==> src/rtl/data_mem_arbiter_if.sv <==
// Bus bundle between the two memory requesters (cpu, debug/loader) and the
// single synchronous data-memory port.
interface data_mem_arbiter_if;
    // processor requester
    logic        cpu_req;
    logic        cpu_we;
    logic [31:0] cpu_addr;
    logic [31:0] cpu_wdata;
    logic        cpu_gnt;
    logic        cpu_rvalid;
    logic [31:0] cpu_rdata;

    // debug / loader requester
    logic        dbg_req;
    logic        dbg_we;
    logic [31:0] dbg_addr;
    logic [31:0] dbg_wdata;
    logic        dbg_gnt;
    logic        dbg_rvalid;
    logic [31:0] dbg_rdata;
    logic        dbg_starved;

    // shared memory port
    logic [31:0] dAddress;
    logic        MemWrite;
    logic [31:0] dWriteData;
    logic [31:0] dReadData;

    // arbiter side
    modport slave (
        input  cpu_req, cpu_we, cpu_addr, cpu_wdata,
        output cpu_gnt, cpu_rvalid, cpu_rdata,
        input  dbg_req, dbg_we, dbg_addr, dbg_wdata,
        output dbg_gnt, dbg_rvalid, dbg_rdata, dbg_starved,
        output dAddress, MemWrite, dWriteData,
        input  dReadData
    );

    // requester / memory side
    modport master (
        output cpu_req, cpu_we, cpu_addr, cpu_wdata,
        input  cpu_gnt, cpu_rvalid, cpu_rdata,
        output dbg_req, dbg_we, dbg_addr, dbg_wdata,
        input  dbg_gnt, dbg_rvalid, dbg_rdata, dbg_starved,
        input  dAddress, MemWrite, dWriteData,
        output dReadData
    );
endinterface

==> src/rtl/data_mem_arbiter.sv <==
// Fixed-priority (cpu first) arbiter for the shared data-memory port, with a
// starvation counter that forces a debug grant after STARVE_LIMIT denials.
module data_mem_arbiter #(
    parameter int unsigned STARVE_LIMIT = 8
) (
    input  logic               clk,
    input  logic               rst,
    data_mem_arbiter_if.slave  bus
);

    localparam int unsigned CNT_W = 8;
    localparam logic [CNT_W-1:0] LIMIT = CNT_W'(STARVE_LIMIT);

    typedef enum logic [1:0] {
        OWN_NONE = 2'd0,
        OWN_CPU  = 2'd1,
        OWN_DBG  = 2'd2
    } owner_e;

    owner_e           owner_q, owner_d;
    logic [CNT_W-1:0] wait_cnt_q, wait_cnt_d;

    logic        cpu_gnt_c;
    logic        dbg_gnt_c;
    logic        starved_c;
    logic        mem_we_c;
    logic [31:0] mem_addr_c;
    logic [31:0] mem_wdata_c;
    logic        cpu_rvalid_c;
    logic        dbg_rvalid_c;

    // state register: read owner and debug starvation count
    always_ff @(posedge clk) begin
        if (rst) begin
            owner_q    <= OWN_NONE;
            wait_cnt_q <= '0;
        end else begin
            owner_q    <= owner_d;
            wait_cnt_q <= wait_cnt_d;
        end
    end

    // grant decision, memory mux and next-state
    always_comb begin
        cpu_gnt_c   = 1'b0;
        dbg_gnt_c   = 1'b0;
        mem_we_c    = 1'b0;
        mem_addr_c  = bus.cpu_addr;
        mem_wdata_c = bus.cpu_wdata;
        owner_d     = OWN_NONE;
        wait_cnt_d  = '0;
        starved_c   = !rst && (wait_cnt_q == LIMIT);

        if (!rst) begin
            if (starved_c && bus.dbg_req) begin
                dbg_gnt_c = 1'b1;
            end else if (bus.cpu_req) begin
                cpu_gnt_c = 1'b1;
            end else if (bus.dbg_req) begin
                dbg_gnt_c = 1'b1;
            end
        end

        if (dbg_gnt_c) begin
            mem_we_c    = bus.dbg_we;
            mem_addr_c  = bus.dbg_addr;
            mem_wdata_c = bus.dbg_wdata;
        end else if (cpu_gnt_c) begin
            mem_we_c    = bus.cpu_we;
        end

        // write grants return no data, so they leave no owner behind
        if (cpu_gnt_c && !bus.cpu_we) begin
            owner_d = OWN_CPU;
        end else if (dbg_gnt_c && !bus.dbg_we) begin
            owner_d = OWN_DBG;
        end

        if (bus.dbg_req && !dbg_gnt_c) begin
            wait_cnt_d = (wait_cnt_q == LIMIT) ? wait_cnt_q : wait_cnt_q + CNT_W'(1);
        end
    end

    // reset also masks a return that was in flight when it arrived
    assign cpu_rvalid_c = !rst && (owner_q == OWN_CPU);
    assign dbg_rvalid_c = !rst && (owner_q == OWN_DBG);

    assign bus.cpu_gnt     = cpu_gnt_c;
    assign bus.dbg_gnt     = dbg_gnt_c;
    assign bus.dbg_starved = starved_c;
    assign bus.MemWrite    = mem_we_c;
    assign bus.dAddress    = mem_addr_c;
    assign bus.dWriteData  = mem_wdata_c;
    assign bus.cpu_rvalid  = cpu_rvalid_c;
    assign bus.dbg_rvalid  = dbg_rvalid_c;
    assign bus.cpu_rdata   = cpu_rvalid_c ? bus.dReadData : 32'h0;
    assign bus.dbg_rdata   = dbg_rvalid_c ? bus.dReadData : 32'h0;

    a_write_needs_grant : assert property (@(posedge clk) disable iff (rst)
        bus.MemWrite |-> (cpu_gnt_c || dbg_gnt_c));
    a_one_grant : assert property (@(posedge clk) !(cpu_gnt_c && dbg_gnt_c));
    a_cnt_bound : assert property (@(posedge clk) disable iff (rst) wait_cnt_q <= LIMIT);

endmodule

==> src/flat_wrapper.sv <==
// flat-port wrapper written by rule: the top's interface ports become plain ports
module data_mem_arbiter_flat 
#(
    parameter int unsigned STARVE_LIMIT = 8
)
  (clk, rst, bus_cpu_req, bus_cpu_we, bus_cpu_addr, bus_cpu_wdata, bus_cpu_gnt, bus_cpu_rvalid, bus_cpu_rdata, bus_dbg_req, bus_dbg_we, bus_dbg_addr, bus_dbg_wdata, bus_dbg_gnt, bus_dbg_rvalid, bus_dbg_rdata, bus_dbg_starved, bus_dAddress, bus_MemWrite, bus_dWriteData, bus_dReadData);
  data_mem_arbiter_if bus_i ();
  input  logic clk;
  input  logic rst;
  input wire logic [$bits(bus_i.cpu_req)-1:0] bus_cpu_req;
  input wire logic [$bits(bus_i.cpu_we)-1:0] bus_cpu_we;
  input wire logic [$bits(bus_i.cpu_addr)-1:0] bus_cpu_addr;
  input wire logic [$bits(bus_i.cpu_wdata)-1:0] bus_cpu_wdata;
  output wire logic [$bits(bus_i.cpu_gnt)-1:0] bus_cpu_gnt;
  output wire logic [$bits(bus_i.cpu_rvalid)-1:0] bus_cpu_rvalid;
  output wire logic [$bits(bus_i.cpu_rdata)-1:0] bus_cpu_rdata;
  input wire logic [$bits(bus_i.dbg_req)-1:0] bus_dbg_req;
  input wire logic [$bits(bus_i.dbg_we)-1:0] bus_dbg_we;
  input wire logic [$bits(bus_i.dbg_addr)-1:0] bus_dbg_addr;
  input wire logic [$bits(bus_i.dbg_wdata)-1:0] bus_dbg_wdata;
  output wire logic [$bits(bus_i.dbg_gnt)-1:0] bus_dbg_gnt;
  output wire logic [$bits(bus_i.dbg_rvalid)-1:0] bus_dbg_rvalid;
  output wire logic [$bits(bus_i.dbg_rdata)-1:0] bus_dbg_rdata;
  output wire logic [$bits(bus_i.dbg_starved)-1:0] bus_dbg_starved;
  output wire logic [$bits(bus_i.dAddress)-1:0] bus_dAddress;
  output wire logic [$bits(bus_i.MemWrite)-1:0] bus_MemWrite;
  output wire logic [$bits(bus_i.dWriteData)-1:0] bus_dWriteData;
  input wire logic [$bits(bus_i.dReadData)-1:0] bus_dReadData;
  assign bus_i.cpu_req = bus_cpu_req;
  assign bus_i.cpu_we = bus_cpu_we;
  assign bus_i.cpu_addr = bus_cpu_addr;
  assign bus_i.cpu_wdata = bus_cpu_wdata;
  assign bus_cpu_gnt = bus_i.cpu_gnt;
  assign bus_cpu_rvalid = bus_i.cpu_rvalid;
  assign bus_cpu_rdata = bus_i.cpu_rdata;
  assign bus_i.dbg_req = bus_dbg_req;
  assign bus_i.dbg_we = bus_dbg_we;
  assign bus_i.dbg_addr = bus_dbg_addr;
  assign bus_i.dbg_wdata = bus_dbg_wdata;
  assign bus_dbg_gnt = bus_i.dbg_gnt;
  assign bus_dbg_rvalid = bus_i.dbg_rvalid;
  assign bus_dbg_rdata = bus_i.dbg_rdata;
  assign bus_dbg_starved = bus_i.dbg_starved;
  assign bus_dAddress = bus_i.dAddress;
  assign bus_MemWrite = bus_i.MemWrite;
  assign bus_dWriteData = bus_i.dWriteData;
  assign bus_i.dReadData = bus_dReadData;
  data_mem_arbiter #(.STARVE_LIMIT(STARVE_LIMIT)) u_core (.clk(clk), .rst(rst), .bus(bus_i));
endmodule
==> config.mk <==
export PLATFORM = ihp-sg13g2
export DESIGN_NAME = data_mem_arbiter_flat
export DESIGN_NICKNAME = d
export VERILOG_FILES = /design/src/rtl/data_mem_arbiter_if.sv /design/src/rtl/data_mem_arbiter.sv /design/src/flat_wrapper.sv
export SDC_FILE = /design/constraint.sdc
export NUM_CORES = 1
export LEC_CHECK = 0
export ABC_CLOCK_PERIOD_IN_PS = 1000
export BUFFER_PORTS_ARGS = -buffer_cell sg13g2_buf_1
export CORE_AREA = 18 18 150 101
export CTS_CLUSTER_DIAMETER = 80
export DETAILED_ROUTE_END_ITERATION = 8
export DIE_AREA = 0 0 168 119
export PLACE_DENSITY = 0.88
export SLEW_MARGIN = 30
export SYNTH_ARGS = -nofsm -noshare
export SYNTH_HDL_FRONTEND = slang
export SYNTH_SLANG_ARGS = --single-unit
==> constraint.sdc <==
create_clock -name clk -period 1 [get_ports clk]
set_input_delay 0.1 -clock clk [delete_from_list [all_inputs] [get_ports clk]]
set_output_delay 0.1 -clock clk [all_outputs]
set_load 0.05 [all_outputs]
==> flow_summary.json, run 1 <==
{
  "status": "finished, violations left",
  "violations": "negative setup slack",
  "netlist_area_um2": 2860,
  "max_freq_mhz": 653,
  "drt-metal2-wl_um": 12400,
  "finalHoldViolations": 0,
  "grt.total_usage": 0.134,
  "vias": 3155,
  "setup_slack_ns": -0.532,
  "io-pin-count": 300,
  "hold_class": "input port to register",
  "period_share": 1.53,
  "avgSynthCellArea_um2": 14.5,
  "drv_fanout": 0,
  "maxCapViolCount": 0,
  "maxSlewHeadroom": 0.877,
  "yosys-top-cells-count": "and2_1, mux2_1, dfrbpq_1, nor2_1, buf_1",
  "cts_buffers": 3,
  "cp_max_fo": 7,
  "htreeDepth": 1,
  "start_util": 0.274,
  "route.metal4.wl_um": 2280,
  "drive_above_1_share": 0.488,
  "die_h_um": 119,
  "grt_max_degree": 9,
  "path_cells": "nor4_2, nand3_1, a21oi_2, buf_8, buf_16, buf_1, mux2_2, buf_8",
  "path_clk_slew_ns": 0.05,
  "yosysTopAreaCell": "mux2_1",
  "top_layer": "Metal4",
  "synth_cell_types": 24,
  "chipWidth_um": 168,
  "ys_seq_area_frac": 0.171,
  "critPathLaunchType": "register",
  "antenna_cells": 0,
  "synth_top_area_frac": 0.405,
  "arrival_ns": 1.43,
  "drtIter0Drc": 247,
  "cp_top_family": "buffers and inverters",
  "syn_inst": 197,
  "vias_per_cell": 5.73,
  "dieArea_um2": 20000,
  "taps": 0,
  "cp.buffers_inverters": 4,
  "grt_setup_unrepaired": "true",
  "clock-root-buffer": "buf_4",
  "dr.pass1.iters": 4,
  "grt_pass1_wl_um": 28500,
  "tritoncts": "done",
  "drc": 0,
  "insertion_delay_ns": 0.17,
  "tns_ns": -37.70,
  "antenna_found_initial": 0,
  "ctsHoldBuffers": 0,
  "ant_nets": 0,
  "setup_viol": 143,
  "finalCriticalPeriod_ns": 1.53,
  "cp_slowest_cell": "mux2_2",
  "crit_path_frequent_cell": "buf_8",
  "critPathMaxStageDelay_ns": 0.20,
  "fin_nets": 718,
  "port_buffers": 299,
  "yosys-top-cells-area": "mux2_1, and2_1, dfrbpq_1, buf_8, nor2_1",
  "cts.path.max_buffers": 2,
  "core-area_um2": 10400,
  "fp-row-count": 21,
  "worstSetupPathType": "register to output pin",
  "ys_ff_latch": 10,
  "yosysWarnings": 1,
  "gp_congestion": 0.636,
  "detail_route.wl_per_cell_um": 41.9,
  "clock-sinks": 10,
  "worstPathRequired_ns": 0.90,
  "ir_drop_mv": 3.66,
  "wl_um": 23100,
  "grt_pass1_vias": 2956,
  "p_per_area_nw_per_um2": 259,
  "route.metal3.wl_um": 8410,
  "p_leak_nw": 276,
  "synthFlopType": "dfrbpq_1",
  "finClkSkew_ns": 0.00724,
  "slew_viol_final": 0,
  "dp_slack_ns": -0.328,
  "tightest_slew_ns": 0.310,
  "area_growth_pct": 199,
  "crit_path_end_kind": "output pin",
  "overflow": 0,
  "dpl.hpwl_um": 17400
}
==> metal layers <==
metal | up-vias | track usage
Metal5 | - | 0
Metal1 | 1373 | -
Metal4 | 0 | 0.0181
Metal3 | 228 | 0.173
Metal2 | 1554 | 0.375
==> power breakdown <==
group          switching [mW]  total, mW  internal, mW
combinational           0.705       1.46         0.754
sequential            0.00194      0.548         0.546
clock                  0.0932      0.215         0.121
==> final timing paths <==
check	startpoint	end	slack (ns)	cells past startpoint
setup / recovery	u_core.wait_cnt_q[6]	bus_dAddress[27]	-0.53	8
hold / removal	bus_cpu_we	u_core.owner_q[0]	0.07	2
setup reg to reg	u_core.wait_cnt_q[6]	u_core.owner_q[1]	-0.17	6
hold reg to reg	u_core.wait_cnt_q[0]	u_core.wait_cnt_q[0]	0.41	2
==> through the flow <==
step	hold slack, ns	std cells	utilization	cell area (um2)	power [mW]
detailed placement	0.244	533	0.745	7770	1.91
floorplan	0.153	206	-	3080	1.16
finish	0.0719	551	0.822	8580	2.22
global route	0.0800	551	0.822	8580	2.28
global placement	0.232	533	0.745	7770	1.86
CTS	0.0666	553	0.799	8350	2.16
==> layout by cell type (no fill, tap or decap), drive strengths merged, types with 2 or more instances in the layout <==
master | Yosys | final
nand3 | 4 | 4
nor2b | 4 | 4
tiehi | 1 | 10
nor3 | 2 | 2
buf | 14 | 359
dfrbpq | 10 | 10
nand2b | 2 | 2
nor2 | 10 | 10
nand2 | 3 | 3
mux2 | 64 | 64
and2 | 64 | 64
xnor2 | 2 | 2
inv | 2 | 2
xor2 | 5 | 5
a21oi | 4 | 4
==> state kept, by name, summed over array words and instances, names as in the netlist <==
| signal | flops |
|---|---|
| u_core.wait_cnt_q | 8 |
| u_core.owner_q | 2 |
==> cell families (layout without fill, tap and decap cells) <==
logic type / count (synthesis) / in the layout / synth area share
compound gates: 4 / 4 / 0.0146
flops: 10 / 10 / 0.171
mux: 64 / 64 / 0.405
buf+inv: 16 / 361 / 0.0690
simple gates: 95 / 95 / 0.302
xor+xnor: 7 / 7 / 0.0355
other cells: 1 / 10 / 0.00253
==> cell type report <==
type | count | area, um2
inverter | 2 | 14.5
tie | 10 | 72.6
clock buffer | 4 | 50.8
multi-input combinational | 170 | 2360
fill | 327 | 1860
sequential | 10 | 494
timing repair buffer | 355 | 5590
==> repair_timing <==
item | in CTS | in global routing
setup endpoints to repair | 131 | 143
setup buffers | 18 | 3
gates resized for setup | 47 | 42
pin swaps | 25 | 8
Note: power is estimated with default switching activity, not from simulation.
==> run 2: changes to the inputs <==
--- a/config.mk
+++ b/config.mk
@@ -5,13 +5,14 @@
 export SDC_FILE = /design/constraint.sdc
 export NUM_CORES = 1
 export LEC_CHECK = 0
+export ABC_AREA = 1
 export ABC_CLOCK_PERIOD_IN_PS = 1000
 export BUFFER_PORTS_ARGS = -buffer_cell sg13g2_buf_1
-export CORE_AREA = 18 18 150 101
+export CORE_AREA = 18 18 154 103
 export CTS_CLUSTER_DIAMETER = 80
 export DETAILED_ROUTE_END_ITERATION = 8
-export DIE_AREA = 0 0 168 119
-export PLACE_DENSITY = 0.88
+export DIE_AREA = 0 0 172 121
+export PLACE_DENSITY = 0.89
 export SLEW_MARGIN = 30
 export SYNTH_ARGS = -nofsm -noshare
 export SYNTH_HDL_FRONTEND = slang
==> run 2 against run 1 <==
The run still ends with negative setup slack unresolved. Clock power is essentially flat. Count of clock-buffer cells in the layout shrank 1. Area after synthesis grew 17%. Cell area grew 19%. Non-clock buffer count grew 36. Worst setup slack gained 0.18 ns. Largest power group unchanged.
==> flow_summary.json, run 2 <==
{
  "fin_util": 0.907,
  "maxSlewHeadroom": 0.910,
  "cts_buffers": 3,
  "fin_area_um2": 10200,
  "clock-sinks": 10,
  "layout_common_cells": "buf_1, buf_8, nand2_2, nor2_2, nand3_1",
  "worstPathRequired_ns": 0.90,
  "drv_fanout": 0,
  "yosysWarnings": 1,
  "ys_seq_area_frac": 0.146,
  "antenna_found_initial": 0,
  "synthFlopType": "dfrbpq_1",
  "dp_slack_ns": -0.185,
  "p_comb_frac": 0.692,
  "hold_class": "input port to register",
  "gp_congestion": 0.611,
  "maxCapViolCount": 0,
  "largest_reg_flops": 8,
  "dr.pass1.iters": 4,
  "route.metal3.wl_um": 10600,
  "slew_viol_final": 0,
  "wl_um": 26400,
  "power_frac_seq": 0.222,
  "tritoncts": "done",
  "dpl.cell_count": 742,
  "ir_drop_mv": 2.96,
  "port_buffers": 299,
  "detail_route.wl_per_cell_um": 34.7,
  "setup_viol": 108,
  "grt_max_degree": 9,
  "io-pin-count": 300,
  "yosys-top-cells-count": "nand2_1, nor2_1, nand3_1, inv_1, buf_1",
  "regMostFlops": "u_core.wait_cnt_q",
  "overflow": 0,
  "reg_top3": "u_core.wait_cnt_q: 8 flops, u_core.owner_q: 2 flops",
  "yosys-top-cells-area": "nand2_1, nand3_1, nor2_1, dfrbpq_1, inv_1",
  "fp-row-count": 22,
  "netlist_area_um2": 3350,
  "cts.path.max_buffers": 2,
  "place_area_um2": 8770,
  "ys_ff_latch": 10,
  "max_freq_mhz": 742,
  "insertion_delay_ns": 0.17,
  "intPower_mw": 1.47,
  "vias_per_cell": 5.72,
  "arrival_ns": 1.25,
  "worstSetupPathType": "register to output pin",
  "final_common_cell": "buf_1",
  "core-area_um2": 11300,
  "crit_end": "bus_dAddress[13]",
  "finalHoldViolations": 0,
  "tightest_slew_ns": 0.226,
  "switchingPower_mw": 0.997,
  "instances_no_fill": 761,
  "r2r_end": "u_core.wait_cnt_q[7]",
  "metal2_usage": 0.373,
  "crit_start": "u_core.wait_cnt_q[1]",
  "period_share": 1.35,
  "die_h_um": 121,
  "area_growth_pct": 204,
  "grt_pass1_wl_um": 31200,
  "synth_top_area_frac": 0.296,
  "ant_nets": 0,
  "drt-metal2-wl_um": 13200,
  "chipWidth_um": 172,
  "status": "finished, violations left",
  "dpl.hpwl_um": 19200,
  "drive_above_1_share": 0.530,
  "taps": 0,
  "yosysTopAreaCell": "nand2_1",
  "path_clk_slew_ns": 0.05,
  "htreeDepth": 1,
  "fin_nets": 929,
  "grt.total_usage": 0.137,
  "grt_use_metal3": 0.192,
  "synth_most_common_cell": "nand2_1",
  "groute.layer.metal4.usage": 0.00808,
  "critPathLaunchType": "register",
  "antenna_cells": 0,
  "setup_slack_ns": -0.347,
  "timing.hold.ws_ns": 0.0639,
  "dieArea_um2": 20800,
  "ff2ff_path_depth": 8,
  "vias": 4351,
  "cp_max_fo": 8,
  "switching_share": 0.404,
  "drtIter0Drc": 427,
  "start_util": 0.298,
  "grt_setup_unrepaired": "true",
  "ctsHoldBuffers": 0,
  "p_total_mw": 2.47,
  "route.metal4.wl_um": 2540,
  "avgSynthCellArea_um2": 8.67,
  "violations": "negative setup slack",
  "drc": 0,
  "p_leak_nw": 251,
  "rr_startpoint": "u_core.wait_cnt_q[0]",
  "clockPowerShare": 0.086,
  "clock-root-buffer": "buf_4",
  "r2r_slack_ns": -0.10,
  "gr-max-usage-layer": "Metal2",
  "syn_inst": 387,
  "crit_path_end_kind": "output pin",
  "p_per_area_nw_per_um2": 242,
  "finClkSkew_ns": 0.00620,
  "grt_pass1_vias": 3751,
  "synth_cell_types": 16,
  "finalCriticalPeriod_ns": 1.35,
  "tns_ns": -24.25
}
-- run 2: cell types whose count changed after synthesis, sizes merged, moves of 15 or more --
cell	change
buf	+15
inv	+42
nand3	+66
and2	-63
nand2	+135
nor2	+71
mux2	-64
-- run 2: cell type report --
cell class,instances,area (um2)
Timing Repair Buffer,391,6250
Multi-Input combinational cell,303,3080
Fill cell,286,1040
Sequential cell,10,499
Inverter,44,265
Tie cell,10,72.6
Clock buffer,3,43.5
-- run 2: cells by family (layout without fill, tap and decap cells) --
family	Yosys count	in the layout	synth area share
XOR/XNOR	1	1	0.00433
flip-flops	10	10	0.146
other	1	10	0.00216
buffers and inverters	73	438	0.146
AND/OR/NAND/NOR	302	302	0.701
-- run 2: worst min-delay path by stage --
stage | slack, ns | end | depth (start not counted) | startpoint
after floorplan | 0.15 | u_core.owner_q[0] | 1 | bus_cpu_we
after global placement | 0.23 | u_core.owner_q[0] | 2 | bus_cpu_we
after detailed placement | 0.24 | u_core.owner_q[0] | 2 | bus_cpu_we
after CTS | 0.06 | u_core.owner_q[0] | 2 | bus_cpu_we
after global routing | 0.07 | u_core.owner_q[0] | 2 | bus_cpu_we
final | 0.06 | u_core.owner_q[0] | 2 | bus_cpu_we
-- run 2: what timing repair did --
item / in CTS / in global routing
cloned: 0 / 0
resized for setup: 65 / 106
endpoints found under the setup margin: 128 / 137
setup buffers: 7 / 11
pin swaps: 17 / 64
-- run 2: routing by layer --
layer	share of wire	vias up
Metal4	0.096	6
Metal3	0.40	373
Metal5	0.0014	-
Metal2	0.50	2035
Metal1	-	1937
-- run 2: power by group through the flow --
| stage | Clock, mW | Sequential (mW) | Combinational (mW) |
|---|---|---|---|
| after CTS | 0.201 | 0.547 | 1.54 |
| after global placement | 0 | 0.554 | 1.45 |
| final | 0.212 | 0.548 | 1.71 |
| after global routing | 0.229 | 0.547 | 1.77 |
| after floorplan | 0 | 0.554 | 0.699 |
| after detailed placement | 0 | 0.554 | 1.49 |
-- run 2: critical path, stage by stage, from the launching register on --
cell	delay (ns)
dfrbpq_2	0.20
nor2_2	0.07
nand4_1	0.17
nand2_2	0.09
nand2_2	0.11
buf_8	0.12
buf_8	0.09
nand2_2	0.05
nand2_2	0.07
buf_8	0.10
==> run 3: changes to the inputs <==
--- a/config.mk
+++ b/config.mk
@@ -7,7 +7,7 @@
 export LEC_CHECK = 0
 export ABC_AREA = 1
 export ABC_CLOCK_PERIOD_IN_PS = 1000
-export BUFFER_PORTS_ARGS = -buffer_cell sg13g2_buf_1
+export BUFFER_PORTS_ARGS = -buffer_cell sg13g2_buf_2
 export CORE_AREA = 18 18 154 103
 export CTS_CLUSTER_DIAMETER = 80
 export DETAILED_ROUTE_END_ITERATION = 8
@@ -17,3 +17,4 @@
 export SYNTH_ARGS = -nofsm -noshare
 export SYNTH_HDL_FRONTEND = slang
 export SYNTH_SLANG_ARGS = --single-unit
+export TNS_END_PERCENT = 20
==> run 3 against run 2 <==
The run still ends with negative setup slack unresolved. Global-route usage decreased by 0.20 points. Cell area decreased by 9.6%. Critical endpoint is now bus_dAddress[27]. Hold slack got worse by 0.010 ns. Worst setup slack got worse by 0.018 ns.
==> flow_summary.json, run 3 (same netlist as run 2, synthesis figures left out) <==
{
  "route.metal3.wl_um": 9960,
  "violations": "negative setup slack",
  "rr_startpoint": "u_core.wait_cnt_q[2]",
  "clock-root-buffer": "buf_4",
  "antenna_cells": 0,
  "hold_depth": 2,
  "dr.pass1.iters": 5,
  "ir_drop_mv": 3.82,
  "tightest_slew_ns": 0.164,
  "p_leak_nw": 273,
  "gp_congestion": 0.631,
  "r2r_slack_ns": -0.03,
  "slew_viol_final": 0,
  "tritoncts": "done",
  "hold_start": "bus_cpu_we",
  "r2r_end": "u_core.owner_q[1]",
  "core-area_um2": 11300,
  "period_share": 1.36,
  "min_to": "u_core.owner_q[0]",
  "clockPowerShare": 0.083,
  "power_frac_seq": 0.231,
  "dieArea_um2": 20800,
  "ff2ff_path_depth": 7,
  "path_cells": "nor2_1, nand4_1, nand2_2, nand2_2, buf_8, buf_2, nand2_1, nand2_2, buf_8",
  "path_clk_slew_ns": 0.04,
  "setup_slack_ns": -0.365,
  "taps": 0,
  "fillers": 391,
  "die_h_um": 121,
  "insertion_delay_ns": 0.17,
  "grt.total_usage": 0.135,
  "grt_pass1_wl_um": 31000,
  "vias_per_cell": 5.59,
  "io-pin-count": 300,
  "cp.buffers_inverters": 3,
  "finClkSkew_ns": 0.00316,
  "start_util": 0.298,
  "fp-row-count": 22,
  "finalHoldViolations": 0,
  "crit_path_end_kind": "output pin",
  "final_common_cell": "buf_2",
  "switchingPower_mw": 0.944,
  "dpl.hpwl_um": 16900,
  "crit_path_frequent_cell": "nand2_2",
  "cp_top_family": "simple AND/OR/NAND/NOR gates",
  "cts_buffers": 3,
  "chipWidth_um": 172,
  "grt_pass1_vias": 3909,
  "fin_area_um2": 9230,
  "switching_share": 0.398,
  "antenna_found_initial": 0,
  "wl_um": 24100,
  "cp_max_fo": 8,
  "place_area_um2": 7120,
  "hold_class": "input port to register",
  "fin_nets": 917,
  "reg_top3": "u_core.wait_cnt_q: 8 flops, u_core.owner_q: 2 flops",
  "dpl.cell_count": 740,
  "register_area_um2": 501,
  "drtIter0Drc": 425,
  "cp.depth": 9,
  "maxCapViolCount": 0,
  "worstPathRequired_ns": 0.90,
  "p_per_area_nw_per_um2": 257,
  "drv_fanout": 0,
  "worstSetupPathType": "register to output pin",
  "setup_viol": 111,
  "detail_route.wl_per_cell_um": 32.2,
  "vias": 4187,
  "maxSlewHeadroom": 0.935,
  "cts.path.max_buffers": 2,
  "grt_max_degree": 9,
  "critPathMaxStageDelay_ns": 0.19,
  "area_growth_pct": 175,
  "status": "finished, violations left",
  "multi_input_area_um2": 2950,
  "route.metal4.wl_um": 2220,
  "cp_slowest_cell": "dfrbpq_2",
  "fin_util": 0.820,
  "layout_common_cells": "buf_2, nand2_2, buf_8, buf_4, nand3_1",
  "drt-metal2-wl_um": 11900,
  "clock-sinks": 10,
  "critPathLaunchType": "register",
  "p_comb_frac": 0.686,
  "grt_setup_unrepaired": "true",
  "max_freq_mhz": 733,
  "finalCriticalPeriod_ns": 1.36,
  "intPower_mw": 1.43,
  "arrival_ns": 1.26,
  "htreeDepth": 1,
  "instances_no_fill": 749,
  "drc": 0,
  "largest_reg_flops": 8,
  "overflow": 0,
  "port_buffers": 299,
  "drive_above_1_share": 0.696,
  "regMostFlops": "u_core.wait_cnt_q",
  "ant_nets": 0
}
==> run 3: cell types whose count changed in the layout (fill, tap and decap cells not counted), sizes merged <==
cell / previous run / this run
buf: 394 / 382
==> run 3: routing by layer <==
layer   up-vias  part of all wire  GRT usage
Metal1     1902                 -          -
Metal2     1937              0.49      0.350
Metal3      338              0.41      0.199
Metal4       10             0.092     0.0126
Metal5        -            0.0026          0
==> run 3: what timing repair did <==
action                                  in CTS  in global routing
pin swaps                                    5                  6
endpoints found under the setup margin     125                142
resized for setup                          238                 88
setup buffers                                8                  4
hold buffers                                 0                  0
endpoints found under the hold margin        0                  0
==> run 3: per-stage QoR <==
stage / hold slack, ns / power [mW] / setup slack [ns] / TNS, ns
4_1_cts: 0.0511 / 2.24 / -0.325 / -23.74
5_1_grt: 0.0469 / 2.45 / -0.482 / -36.24
2_1_floorplan: 0.153 / 1.20 / -0.0672 / -4.60
6_report: 0.0534 / 2.37 / -0.365 / -23.10
3_3_place_gp: 0.223 / 1.71 / -0.109 / -5.27
3_5_place_dp: 0.229 / 1.73 / -0.219 / -10.39
==> run 3: power groups by stage <==
| stage | registers (mW) | logic (mW) | clock network (mW) |
|---|---|---|---|
| global route | 0.548 | 1.68 | 0.218 |
| floorplan | 0.553 | 0.651 | 0 |
| CTS | 0.547 | 1.49 | 0.202 |
| detailed placement | 0.553 | 1.18 | 0 |
| finish | 0.548 | 1.63 | 0.197 |
| global placement | 0.553 | 1.15 | 0 |
==> run 3: area by class of cell <==
type,count,share of cell area
Multi-Input combinational cell,303,0.319
Tie cell,10,0.00786
Timing Repair Buffer,379,0.587
Inverter,44,0.0269
Clock buffer,3,0.00472
Sequential cell,10,0.0543
==> run 3: worst reg2reg max path, stage by stage (launching register included) <==
cell and delay, ns:
dfrbpq_2 0.19, nor2_1 0.06, nand4_1 0.18, nand2_2 0.10, nand2_2 0.12, buf_8 0.13, buf_16 0.08, nor2_2 0.04
==> run 3: worst max path at each step <==
stage / endpoint / start
after floorplan: bus_cpu_rdata[0] / u_core.owner_q[0]
after global placement: bus_dWriteData[15] / u_core.wait_cnt_q[2]
after detailed placement: bus_dWriteData[23] / u_core.wait_cnt_q[4]
after CTS: bus_dAddress[3] / u_core.wait_cnt_q[3]
after global routing: bus_dAddress[27] / u_core.wait_cnt_q[7]
final: bus_dAddress[27] / u_core.wait_cnt_q[2]
